--- src/rtl/loteria_pkg.sv ---
// Shared constants and types for the lottery entry stage and game FSM.
package loteria_pkg;

    localparam int unsigned MAX_DIGITS = 5;
    localparam int unsigned MAX_DIGIT  = 9;
    localparam int unsigned COUNT_W    = 3;

    typedef logic [COUNT_W-1:0] count_t;
    typedef logic [3:0]         digit_t;

    // True when the switch value is a single decimal digit.
    function automatic logic is_bcd(input digit_t d);
        return d <= digit_t'(MAX_DIGIT);
    endfunction

endpackage

--- src/rtl/debounce.sv ---
// Two-flop synchroniser, counter-based debouncer and press (1->0) detector
// for one active-low push-button.
module debounce
    import loteria_pkg::*;
#(
    parameter int unsigned DEBOUNCE_CYCLES = 50000,
    parameter int unsigned CNT_W           = 16
) (
    input  logic clk,
    input  logic reset,
    input  logic raw_n,
    output logic press_event
);

    logic [1:0]       sync_q;
    logic             stable_q, stable_d;
    logic             stable_dly_q;
    logic [CNT_W-1:0] cnt_q, cnt_d;
    // flush_q[1] marks that sync_q[1] now reflects the pin rather than reset.
    logic [1:0]       flush_q;
    logic             armed_q, armed_d;

    // State registers; reset treats the button as released and disarmed.
    always_ff @(posedge clk) begin
        if (reset) begin
            sync_q       <= 2'b11;
            stable_q     <= 1'b1;
            stable_dly_q <= 1'b1;
            cnt_q        <= '0;
            flush_q      <= 2'b00;
            armed_q      <= 1'b0;
        end else begin
            sync_q       <= {sync_q[0], raw_n};
            stable_q     <= stable_d;
            stable_dly_q <= stable_q;
            cnt_q        <= cnt_d;
            flush_q      <= {flush_q[0], 1'b1};
            armed_q      <= armed_d;
        end
    end

    // Accept a level change only after DEBOUNCE_CYCLES consecutive differing samples.
    always_comb begin
        stable_d = stable_q;
        cnt_d    = '0;
        if (sync_q[1] != stable_q) begin
            if (cnt_q == CNT_W'(DEBOUNCE_CYCLES - 1)) begin
                stable_d = ~stable_q;
            end else begin
                cnt_d = cnt_q + CNT_W'(1);
            end
        end
        // A key held across reset must be seen released before it may fire.
        armed_d = armed_q | (flush_q[1] & sync_q[1]);
    end

    assign press_event = armed_q & stable_dly_q & ~stable_q;

endmodule

--- src/rtl/loteria_entrada.sv ---
// Input conditioning for the lottery game: debounced insert/finish pulses,
// validated BCD digit and the five-digit entry protocol.
module loteria_entrada
    import loteria_pkg::*;
#(
    parameter int unsigned DEBOUNCE_CYCLES = 50000,
    parameter int unsigned CNT_W           = 16
) (
    input  logic       clk,
    input  logic       reset,
    input  logic       key_insert_n,
    input  logic       key_finish_n,
    input  logic [3:0] sw_num,
    output logic [3:0] num_out,
    output logic       insert_pulse,
    output logic       finish_pulse,
    output logic [2:0] digit_count,
    output logic       err
);

    logic   insert_event, finish_event;
    digit_t sw_meta_q, sw_sync_q;
    digit_t num_q, num_d;
    logic   ins_q, ins_d;
    logic   fin_q, fin_d;
    count_t cnt_q, cnt_d;
    logic   err_q, err_d;

    debounce #(
        .DEBOUNCE_CYCLES(DEBOUNCE_CYCLES),
        .CNT_W          (CNT_W)
    ) u_db_insert (
        .clk        (clk),
        .reset      (reset),
        .raw_n      (key_insert_n),
        .press_event(insert_event)
    );

    debounce #(
        .DEBOUNCE_CYCLES(DEBOUNCE_CYCLES),
        .CNT_W          (CNT_W)
    ) u_db_finish (
        .clk        (clk),
        .reset      (reset),
        .raw_n      (key_finish_n),
        .press_event(finish_event)
    );

    // Switch synchroniser and output/round registers.
    always_ff @(posedge clk) begin
        if (reset) begin
            sw_meta_q <= '0;
            sw_sync_q <= '0;
            num_q     <= '0;
            ins_q     <= 1'b0;
            fin_q     <= 1'b0;
            cnt_q     <= '0;
            err_q     <= 1'b0;
        end else begin
            sw_meta_q <= sw_num;
            sw_sync_q <= sw_meta_q;
            num_q     <= num_d;
            ins_q     <= ins_d;
            fin_q     <= fin_d;
            cnt_q     <= cnt_d;
            err_q     <= err_d;
        end
    end

    // Entry protocol; an insert in the same cycle as a finish wins and the finish is lost.
    always_comb begin
        num_d = num_q;
        ins_d = 1'b0;
        fin_d = 1'b0;
        cnt_d = cnt_q;
        err_d = err_q;
        if (insert_event) begin
            if (cnt_q == count_t'(MAX_DIGITS)) begin
                cnt_d = cnt_q;
            end else if (!is_bcd(sw_sync_q)) begin
                err_d = 1'b1;
            end else begin
                num_d = sw_sync_q;
                ins_d = 1'b1;
                cnt_d = cnt_q + count_t'(1);
                err_d = 1'b0;
            end
        end else if (finish_event && (cnt_q == count_t'(MAX_DIGITS))) begin
            fin_d = 1'b1;
            cnt_d = '0;
        end
    end

    assign num_out      = num_q;
    assign insert_pulse = ins_q;
    assign finish_pulse = fin_q;
    assign digit_count  = cnt_q;
    assign err          = err_q;

endmodule

--- config.mk ---
export PLATFORM = asap7
export DESIGN_NAME = loteria_entrada
export DESIGN_NICKNAME = d
export VERILOG_FILES = /design/src/rtl/loteria_pkg.sv /design/src/rtl/debounce.sv /design/src/rtl/loteria_entrada.sv
export SDC_FILE = /design/constraint.sdc
export NUM_CORES = 1
export LEC_CHECK = 0
export ABC_CLOCK_PERIOD_IN_PS = 720
export BUFFER_PORTS_ARGS = -buffer_cell BUFx4_ASAP7_75t_R
export CAP_MARGIN = 5
export CORE_ASPECT_RATIO = 0.8
export CORE_MARGIN = 0.5
export CORE_UTILIZATION = 34
export CORNER = TC
export DETAILED_ROUTE_END_ITERATION = 7
export PLACE_DENSITY = 0.58
export SKIP_CTS_REPAIR_TIMING = 1
export SLEW_MARGIN = 30
export SYNTH_ARGS = -nofsm -noshare
export SYNTH_HDL_FRONTEND = slang
export SYNTH_SLANG_ARGS = --single-unit
--- constraint.sdc ---
# times in ps, capacitances in fF
create_clock -name clk -period 720 [get_ports clk]
set_input_delay 72 -clock clk [delete_from_list [all_inputs] [get_ports clk]]
set_output_delay 72 -clock clk [all_outputs]
set_load 0.5 [all_outputs]
==> flow_summary.json, run 1 <==
{
  "synth_area_leaders": "DFFHQNx1 48%, OR3x1 4.6%, NAND2x1 4.2%",
  "relSlewSlack_pct": 60.7,
  "setup_slack_ps": 406,
  "vias_per_cell": 6.20,
  "grt_pass1_vias": 2002,
  "grt_max_degree": 19,
  "crit_fanout": 12,
  "routedWlPerCell_um": 1.51,
  "cts_tree": "done",
  "grt_pass1_wl_um": 887,
  "synthArstFlopShare_pct": 0,
  "finalMaxSlewViolations": 0,
  "yosysWarnings": 1,
  "num_vias": 2169,
  "die_x_um": 12.8,
  "setup_viol": 0,
  "drcViolationCount": 0,
  "rsz0062_at_grt": "false",
  "p_total_mw": 0.200,
  "synthTopCellsByCount": "62 x DFFHQNx1, 21 x INVx1, 20 x OR3x1",
  "yosys.area.top_type": "DFFHQNx1",
  "port_buffers": 17,
  "finalHoldViolations": 0,
  "syn_nets": 267,
  "cts_root_buf": "BUFx4",
  "powerDensity_nw_per_um2": 4690,
  "netlist_area_um2": 37.8,
  "fmax_mhz": 3180,
  "outcome": "complete, no violations",
  "yosysUniqueCellTypes": 29,
  "htreeDepth": 3,
  "synth_most_common_cell": "DFFHQNx1",
  "gp_congestion": 0.504,
  "worstSetupPathType": "reg2reg",
  "clockBufferDepth": 2,
  "yosysSeqAreaShare_pct": 47.8,
  "dp_slack_ps": 391,
  "fin_crit_ps": 314,
  "die-area_um2": 133,
  "crit_chain": "OR4x1 > OR5x1 > OA21x2 > OA211x2",
  "max_stage_delay_ps": 75,
  "worst_hold_path_type": "in2reg",
  "avgSynthCellArea_um2": 0.146,
  "rows": 34,
  "track_usage_pct": 5.27,
  "cts.sinks": 62,
  "dr.pass1.iters": 2,
  "cp_slowest_cell": "OR4x1",
  "fin_nets": 285,
  "leakage_nw": 38.8,
  "path_clk_slew_ps": 22,
  "skew_ps": 3.79,
  "pin_count": 18,
  "finalCritPeriodShare_pct": 43.6,
  "ant_nets": 0,
  "layout-drive-gt1-share_pct": 31.2,
  "max-cap-violations": 0,
  "tightest_slew_ps": 126,
  "cts_buffers": 9,
  "syn_to_final_growth_pct": 12.8,
  "initial_core_util_pct": 35.2,
  "synth_top_area_share_pct": 47.8,
  "die_h_um": 10.4,
  "diodes": 0,
  "syn_inst": 259,
  "setup-tns-final_ps": 0,
  "cp-end-kind": "flip-flop",
  "start_kind": "flip-flop",
  "clk_latency_ps": 62,
  "core-area_um2": 108,
  "worstPathRequired_ps": 777,
  "ir_drop_v": 0.00116,
  "dpl.hpwl_um": 380,
  "wirelength_um": 530,
  "synth_seq_cells": 62,
  "holdWs_ps": 35.7,
  "drt-initial-drc-count": 42,
  "synth-main-ff-cell": "DFFHQNx1",
  "cp_data_arrival_time_ps": 371,
  "grt-ovfl-total": 0
}
[cell type report]
cell class	instances	area [um^2]
Inverter	21	0.919
Fill cell	496	64.9
Clock inverter	4	0.394
Clock buffer	12	1.76
Timing Repair Buffer	17	1.74
Tap cell	68	1.98
Sequential cell	62	18.1
Multi-Input combinational cell	166	17.8
[worst paths after layout]
kind	cells past startpoint	slack [ps]	endpoint	from
max	4	406	u_db_insert.cnt_q[9]	u_db_insert.cnt_q[0]
min reg2reg	1	45	sw_sync_q[2]	sw_meta_q[2]
max reg2reg	4	406	u_db_insert.cnt_q[9]	u_db_insert.cnt_q[0]
min	2	36	sw_meta_q[0]	sw_num[0]
[metrics by stage]
| step | instances | util, % | area [um^2] |
|---|---|---|---|
| 2_1_floorplan | 259 | - | 37.8 |
| 3_3_place_gp | 334 | 37.7 | 40.5 |
| 3_5_place_dp | 334 | 37.7 | 40.5 |
| 4_1_cts | 350 | 39.7 | 42.7 |
| 5_1_grt | 350 | 39.7 | 42.7 |
| 6_report | 350 | 39.7 | 42.7 |
[per-layer routing]
metal  GRT usage, %  vias up  routed length, um
M1                -      932                  -
M2             13.3     1164                271
M3             8.44       64                216
M4             2.73        9                 32
M5             1.74        0                  9
M6                0        0                  0
M7                0        -                  0
[layout by cell type (no fill, tap or decap), types with 2 or more instances in the layout]
cell type	netlist	final
AND2x2	7	7
AND2x4	6	6
AND3x1	16	16
AND3x2	14	14
AND4x1	3	3
AO21x1	7	7
AOI211x1	4	4
BUFx10	0	2
BUFx4	0	26
DFFHQNx1	62	62
INVx1	21	21
INVx5	0	2
NAND2x1	18	18
NOR2x1	9	9
NOR3x1	3	3
OA211x2	3	3
OA21x2	5	5
OA31x2	2	2
OAI21x1	13	13
OR2x2	5	5
OR3x1	20	20
OR4x1	11	11
OR5x1	6	6
XNOR2x2	3	3
XOR2x2	7	7
[worst max-delay path, delay by kind of cell, from the launching register on]
| family | cells | cell delay (ps) |
|---|---|---|
| flip-flops | 1 | 71 |
| AO/OA/AOI/OAI | 2 | 94 |
| AND/OR/NAND/NOR | 2 | 142 |
[sequential cells by signal, indices dropped and copies added, names as in the netlist]
| name | flops |
|---|---|
| u_db_insert.stable_q | 1 |
| u_db_finish.stable_q | 1 |
| u_db_insert.armed_q | 1 |
| sw_meta_q | 4 |
| insert_pulse | 1 |
| u_db_finish.flush_q | 1 |
| u_db_insert.flush_q | 1 |
| digit_count | 3 |
| u_db_finish.cnt_q | 16 |
| num_out | 4 |
| u_db_finish.armed_q | 1 |
| u_db_insert.stable_dly_q | 1 |
| u_db_insert.sync_q | 2 |
| u_db_insert.cnt_q | 16 |
| sw_sync_q | 4 |
| err | 1 |
| u_db_finish.stable_dly_q | 1 |
| finish_pulse | 1 |
| u_db_finish.sync_q | 2 |
[cell families (layout without fill, tap and decap cells)]
group	after synthesis	after routing	share of synthesized area (%)
XOR/XNOR	10	10	4.24
buffers and inverters	31	54	5.17
AO/OA/AOI/OAI	36	36	11.8
AND/OR/NAND/NOR	120	120	31.0
flip-flops	62	62	47.8
[power breakdown]
group / leakage, nW / internal [mW] / switching (mW)
Sequential: 13.6 / 0.102 / 0.000991
Clock: 2.89 / 0.0510 / 0.0407
Combinational: 22.2 / 0.00252 / 0.00248
Total: 38.8 / 0.156 / 0.0442
Note: power is estimated with default switching activity, not from simulation.
==> run 2: changes to the inputs <==
--- a/config.mk
+++ b/config.mk
@@ -5,7 +5,8 @@
 export SDC_FILE = /design/constraint.sdc
 export NUM_CORES = 1
 export LEC_CHECK = 0
-export ABC_CLOCK_PERIOD_IN_PS = 720
+export ABC_AREA = 1
+export ABC_CLOCK_PERIOD_IN_PS = 290
 export BUFFER_PORTS_ARGS = -buffer_cell BUFx4_ASAP7_75t_R
 export CAP_MARGIN = 5
 export CORE_ASPECT_RATIO = 0.8
==> constraint.sdc (replaced) <==
# times in ps, capacitances in fF
create_clock -name clk -period 290 [get_ports clk]
set_input_delay 29 -clock clk [delete_from_list [all_inputs] [get_ports clk]]
set_output_delay 29 -clock clk [all_outputs]
set_load 0.5 [all_outputs]
==> run 2 against run 1 <==
Cell count is 21% higher; critical path type unchanged; clock skew is 0.46 ps higher; via count is 7.4% higher; critical endpoint is now u_db_insert.cnt_q[14]; first-iteration DRC count is 17% lower.
==> flow_summary.json, run 2 <==
{
  "synth_most_common_cell": "DFFHQNx1",
  "setup_slack_ps": 44.1,
  "start_kind": "flip-flop",
  "fin_nets": 354,
  "cts_root_buf": "BUFx4",
  "grt_pass1_vias": 2174,
  "final_cell_mix": "62 x DFFHQNx1, 47 x NOR2x1, 39 x INVx1, 31 x NAND2x1, 26 x BUFx4",
  "syn_to_final_growth_pct": 14.2,
  "max-cap-violations": 0,
  "wirelength_um": 544,
  "cp-end-kind": "flip-flop",
  "place_inst": 402,
  "pin_count": 18,
  "layout-drive-gt1-share_pct": 29.6,
  "largestRegisters": "u_db_finish.cnt_q: 16 flops, u_db_insert.cnt_q: 16 flops",
  "die_x_um": 13.6,
  "grt_max_degree": 16,
  "grt-ovfl-total": 0,
  "initial_core_util_pct": 34.6,
  "final.fill_count": 604,
  "synthTopCellsByCount": "62 x DFFHQNx1, 47 x NOR2x1, 39 x INVx1",
  "finalCritPeriodShare_pct": 84.8,
  "skew_ps": 4.25,
  "fin_area_um2": 49.4,
  "dp_slack_ps": 42.8,
  "cts.sinks": 62,
  "post_dp_cell_area_um2": 46.7,
  "finalHoldViolations": 0,
  "leakage_nw": 42.6,
  "num_vias": 2329,
  "syn_inst": 312,
  "avgSynthCellArea_um2": 0.139,
  "drt-initial-drc-count": 35,
  "die-area_um2": 151,
  "synth_area_leaders": "DFFHQNx1 42%, NOR2x1 9.5%, NAND2x1 6.3%",
  "rows": 37,
  "netlist_area_um2": 43.3,
  "port_buffers": 17,
  "ant_nets": 0,
  "final_common_cell": "DFFHQNx1",
  "instances_no_fill": 425,
  "fin_crit_ps": 246,
  "clockBufferDepth": 2,
  "fmax_mhz": 4070,
  "worst_hold_path_type": "in2reg",
  "dpl.hpwl_um": 401,
  "gp_congestion": 0.523,
  "vias_per_cell": 5.48,
  "ir_drop_v": 0.00343,
  "synth-main-ff-cell": "DFFHQNx1",
  "setup_viol": 0,
  "core-area_um2": 125,
  "worstSetupPathType": "reg2reg",
  "path_clk_slew_ps": 24,
  "yosysUniqueCellTypes": 30,
  "powerDensity_nw_per_um2": 10200,
  "cts_tree": "done",
  "clk_latency_ps": 63,
  "tightest_slew_ps": 82.0,
  "grt_pass1_wl_um": 933,
  "diodes": 0,
  "track_usage_pct": 4.90,
  "crit_fanout": 5,
  "rsz0062_at_grt": "false",
  "syn_nets": 320,
  "outcome": "complete, no violations",
  "yosysSeqAreaShare_pct": 41.8,
  "drcViolationCount": 0,
  "relSlewSlack_pct": 74.4,
  "synth_top_area_share_pct": 41.8,
  "setup-tns-final_ps": 0,
  "synthArstFlopShare_pct": 0,
  "cts_buffers": 9,
  "yosys.area.top_type": "DFFHQNx1",
  "routedWlPerCell_um": 1.28,
  "worstPathRequired_ps": 340,
  "yosysWarnings": 1,
  "cp_data_arrival_time_ps": 296,
  "finalMaxSlewViolations": 0,
  "p_total_mw": 0.502,
  "dr.pass1.iters": 2,
  "htreeDepth": 3,
  "synth_seq_cells": 62,
  "die_h_um": 11.1
}
-- run 2: path summary, 6_finish.rpt --
path	slack (ps)	end	cells past startpoint	startpoint
worst max-delay path	44	u_db_insert.cnt_q[14]	8	u_db_insert.cnt_q[3]
worst min-delay path	6	u_db_finish.flush_q[0]	3	reset
worst max register to register	44	u_db_insert.cnt_q[14]	8	u_db_insert.cnt_q[3]
worst min register to register	42	u_db_finish.sync_q[1]	1	u_db_finish.sync_q[0]
-- run 2: cell families after synthesis --
family                 share of synthesized area [%]
buffers and inverters                           7.11
flip-flops                                      41.8
AO/OA/AOI/OAI                                   12.8
XOR/XNOR                                        5.93
AND/OR/NAND/NOR                                 32.3
-- run 2: worst max-delay path, stage by stage (launching register included) --
cell      delay [ps]
DFFHQNx1          71
NOR2x1            30
NAND2x1           26
NOR2x2            24
NAND2x2           26
INVx2             18
NAND2x1           15
NAND2x1           12
NOR2x1            11
-- run 2: layer usage --
metal	wire (um)	vias to the layer above	GRT usage [%]	part of all wire, %
M1	-	1039	-	-
M3	238	47	8.27	44
M7	0	-	0	0
M4	27	20	2.27	5.0
M2	263	1223	11.8	48
M6	0	0	0	0
M5	14	0	1.95	2.6
-- run 2: cell type report --
type	instances	area, um^2	share of cell area, %
multi-input cells	197	22.1	44.8
flip-flops and latches	62	18.1	36.6
repair buffers	29	2.68	5.43
inverters	47	2.22	4.49
well taps	74	2.16	4.37
clock buffers	12	1.76	3.57
clock inverters	4	0.394	0.797
-- run 2: power by group --
group / internal [mW] / total [mW] / switching (mW)
clock network: 0.127 / 0.231 / 0.105
registers: 0.254 / 0.256 / 0.00233
logic: 0.00712 / 0.0149 / 0.00771
-- run 2: metrics by stage --
stage	util [%]	hold slack, ps
6_report	39.5	5.69
4_1_cts	39.1	-11.4
2_1_floorplan	-	36.0
3_5_place_dp	37.3	46.4
5_1_grt	39.5	4.10
3_3_place_gp	37.3	45.8
==> run 3: changes to the inputs <==
--- a/config.mk
+++ b/config.mk
@@ -6,7 +6,7 @@
 export NUM_CORES = 1
 export LEC_CHECK = 0
 export ABC_AREA = 1
-export ABC_CLOCK_PERIOD_IN_PS = 290
+export ABC_CLOCK_PERIOD_IN_PS = 245
 export BUFFER_PORTS_ARGS = -buffer_cell BUFx4_ASAP7_75t_R
 export CAP_MARGIN = 5
 export CORE_ASPECT_RATIO = 0.8
==> constraint.sdc (replaced) <==
# times in ps, capacitances in fF
create_clock -name clk -period 245 [get_ports clk]
set_input_delay 24.5 -clock clk [delete_from_list [all_inputs] [get_ports clk]]
set_output_delay 24.5 -clock clk [all_outputs]
set_load 0.5 [all_outputs]
==> run 3 against run 2 <==
Cell count grew 4.5%; total power rose by 23%; critical path type unchanged; largest power group unchanged; sequential power up 19%; clock skew up 0.081 ps; via count rose by 3.4%.
==> flow_summary.json, run 3 (synthesis results as in run 2) <==
{
  "setup-tns-final_ps": 0,
  "core-area_um2": 125,
  "fin_nets": 374,
  "clockBufferDepth": 2,
  "ir_drop_v": 0.00345,
  "busiest_layer": "M2",
  "final_core_util_pct": 41.1,
  "port_buffers": 17,
  "cts_root_buf": "BUFx4",
  "r2r_cells": 6,
  "largestRegisters": "u_db_finish.cnt_q: 16 flops, u_db_insert.cnt_q: 16 flops",
  "worstReg2RegStart": "u_db_finish.cnt_q[0]",
  "holdPathStages": 3,
  "cp-end-kind": "flip-flop",
  "comb_power_share_pct": 2.9,
  "setup_viol": 0,
  "initial_core_util_pct": 34.6,
  "drt-initial-drc-count": 28,
  "finalMaxSlewViolations": 0,
  "wirelength_um": 550,
  "worst_hold_path_type": "in2reg",
  "cp_slowest_cell": "DFFHQNx1",
  "path_clk_slew_ps": 21,
  "p_int_mw": 0.495,
  "crit_fanout": 13,
  "final_cell_mix": "62 x DFFHQNx1, 47 x NOR2x1, 39 x INVx1, 31 x NAND2x1, 26 x BUFx4",
  "power_switching_mw": 0.125,
  "grt_pass1_vias": 2296,
  "syn_to_final_growth_pct": 18.9,
  "cts_tree": "done",
  "relSlewSlack_pct": 74.6,
  "reg2reg_setup_slack_ps": 12,
  "max-cap-violations": 0,
  "dpl.hpwl_um": 426,
  "ant_nets": 0,
  "wl_m3_um": 253,
  "worstHoldStart": "sw_num[1]",
  "p_clk_share_pct": 48.1,
  "outcome": "complete, no violations",
  "fmax_mhz": 4290,
  "grtUsagem3_pct": 9.06,
  "pin_count": 18,
  "wl_m4_um": 27,
  "seqPwrFrac_pct": 49.0,
  "cts.sinks": 62,
  "crit_chain": "NOR2x2 > NAND2x2 > NOR2x2 > NAND3x2 > NAND2x2 > AOI21x1",
  "grtUsagem2_pct": 11.5,
  "track_usage_pct": 4.98,
  "dr.pass1.iters": 2,
  "diodes": 0,
  "htreeDepth": 3,
  "rows": 37,
  "m2_length_um": 257,
  "skew_ps": 4.33,
  "gr-usage-m4_pct": 2.32,
  "path_buf_inv": 0,
  "vias_per_cell": 5.43,
  "grt_pass1_wl_um": 942,
  "die-area_um2": 151,
  "worstPathRequired_ps": 293,
  "powerDensity_nw_per_um2": 12100,
  "cp_data_arrival_time_ps": 281,
  "rsz0062_at_grt": "false",
  "cp_top_family": "simple AND/OR/NAND/NOR gates",
  "finalHoldViolations": 0,
  "whs_endpoint": "sw_meta_q[1]",
  "tightest_slew_ps": 81.4,
  "cts_buffers": 9,
  "fin_crit_ps": 233,
  "start_kind": "flip-flop",
  "finalCritPeriodShare_pct": 95.1,
  "drcViolationCount": 0,
  "layout-drive-gt1-share_pct": 33.2,
  "max_stage_delay_ps": 69,
  "leakage_nw": 47.2,
  "power_switching_share_pct": 20.2,
  "worstSetupPathType": "reg2reg",
  "num_vias": 2409,
  "final_common_cell": "DFFHQNx1",
  "die_h_um": 11.1,
  "gp_congestion": 0.520,
  "routedWlPerCell_um": 1.24,
  "die_x_um": 13.6,
  "grt_max_degree": 16,
  "final.fill_count": 594,
  "grt-ovfl-total": 0,
  "clk_latency_ps": 62,
  "r2r_end": "u_db_finish.cnt_q[15]"
}
[run 3: cell count changes in the layout (fill, tap and decap cells not counted)]
cell,delta
BUFx3,+19
INVx6,-1
BUFx6f,+1
INVx5,-1
BUFx24,+1
[run 3: stage by stage]
stage	worst slack (ps)	area (um^2)	power (mW)	hold WS, ps	instances
4_1_cts	10.3	50.9	0.623	-13.2	437
2_1_floorplan	5.22	43.3	0.329	31.5	312
3_3_place_gp	14.0	48.6	0.332	45.8	422
3_5_place_dp	8.90	48.6	0.333	46.3	422
6_report	12.0	51.4	0.620	6.12	444
5_1_grt	3.31	51.4	0.636	2.10	444
[run 3: power by group through the flow]
stage,Sequential [mW],Combinational (mW),Clock (mW)
3_5_place_dp,0.316,0.0165,0
6_report,0.304,0.0180,0.298
4_1_cts,0.304,0.0165,0.303
2_1_floorplan,0.316,0.0131,0
3_3_place_gp,0.316,0.0164,0
5_1_grt,0.304,0.0191,0.313
[run 3: per-layer routing]
metal	part of all wire, %	up-vias
M1	-	1079
M6	0	0
M5	2.2	0
M7	0	-
M2	47	1266
M3	46	46
M4	4.9	18
[run 3: worst max-delay path by stage]
stage / cells past startpoint / slack, ps / from / end
2_1_floorplan: 7 / 5 / u_db_insert.cnt_q[8] / u_db_insert.cnt_q[12]
3_3_place_gp: 6 / 14 / u_db_finish.cnt_q[0] / u_db_finish.cnt_q[13]
3_5_place_dp: 6 / 9 / u_db_finish.cnt_q[0] / u_db_finish.cnt_q[13]
4_1_cts: 6 / 10 / u_db_finish.cnt_q[0] / u_db_finish.cnt_q[15]
5_1_grt: 6 / 3 / u_db_finish.cnt_q[0] / u_db_finish.cnt_q[15]
6_report: 6 / 12 / u_db_finish.cnt_q[0] / u_db_finish.cnt_q[15]
[run 3: area by class of cell]
type,count,area (um^2),area share [%]
tap,74,2.16,4.20
sequential,62,18.1,35.1
inverter,47,2.22,4.31
clock inverter,2,0.175,0.340
multi-input combinational,197,22.1,43.0
clock buffer,13,2.20,4.28
timing repair buffer,49,4.49,8.73
[run 3: worst min-delay path, delay by kind of cell]
| kind | cells | cell delay (ps) |
|---|---|---|
| buffers and inverters | 2 | 38 |
| AND/OR/NAND/NOR | 1 | 19 |
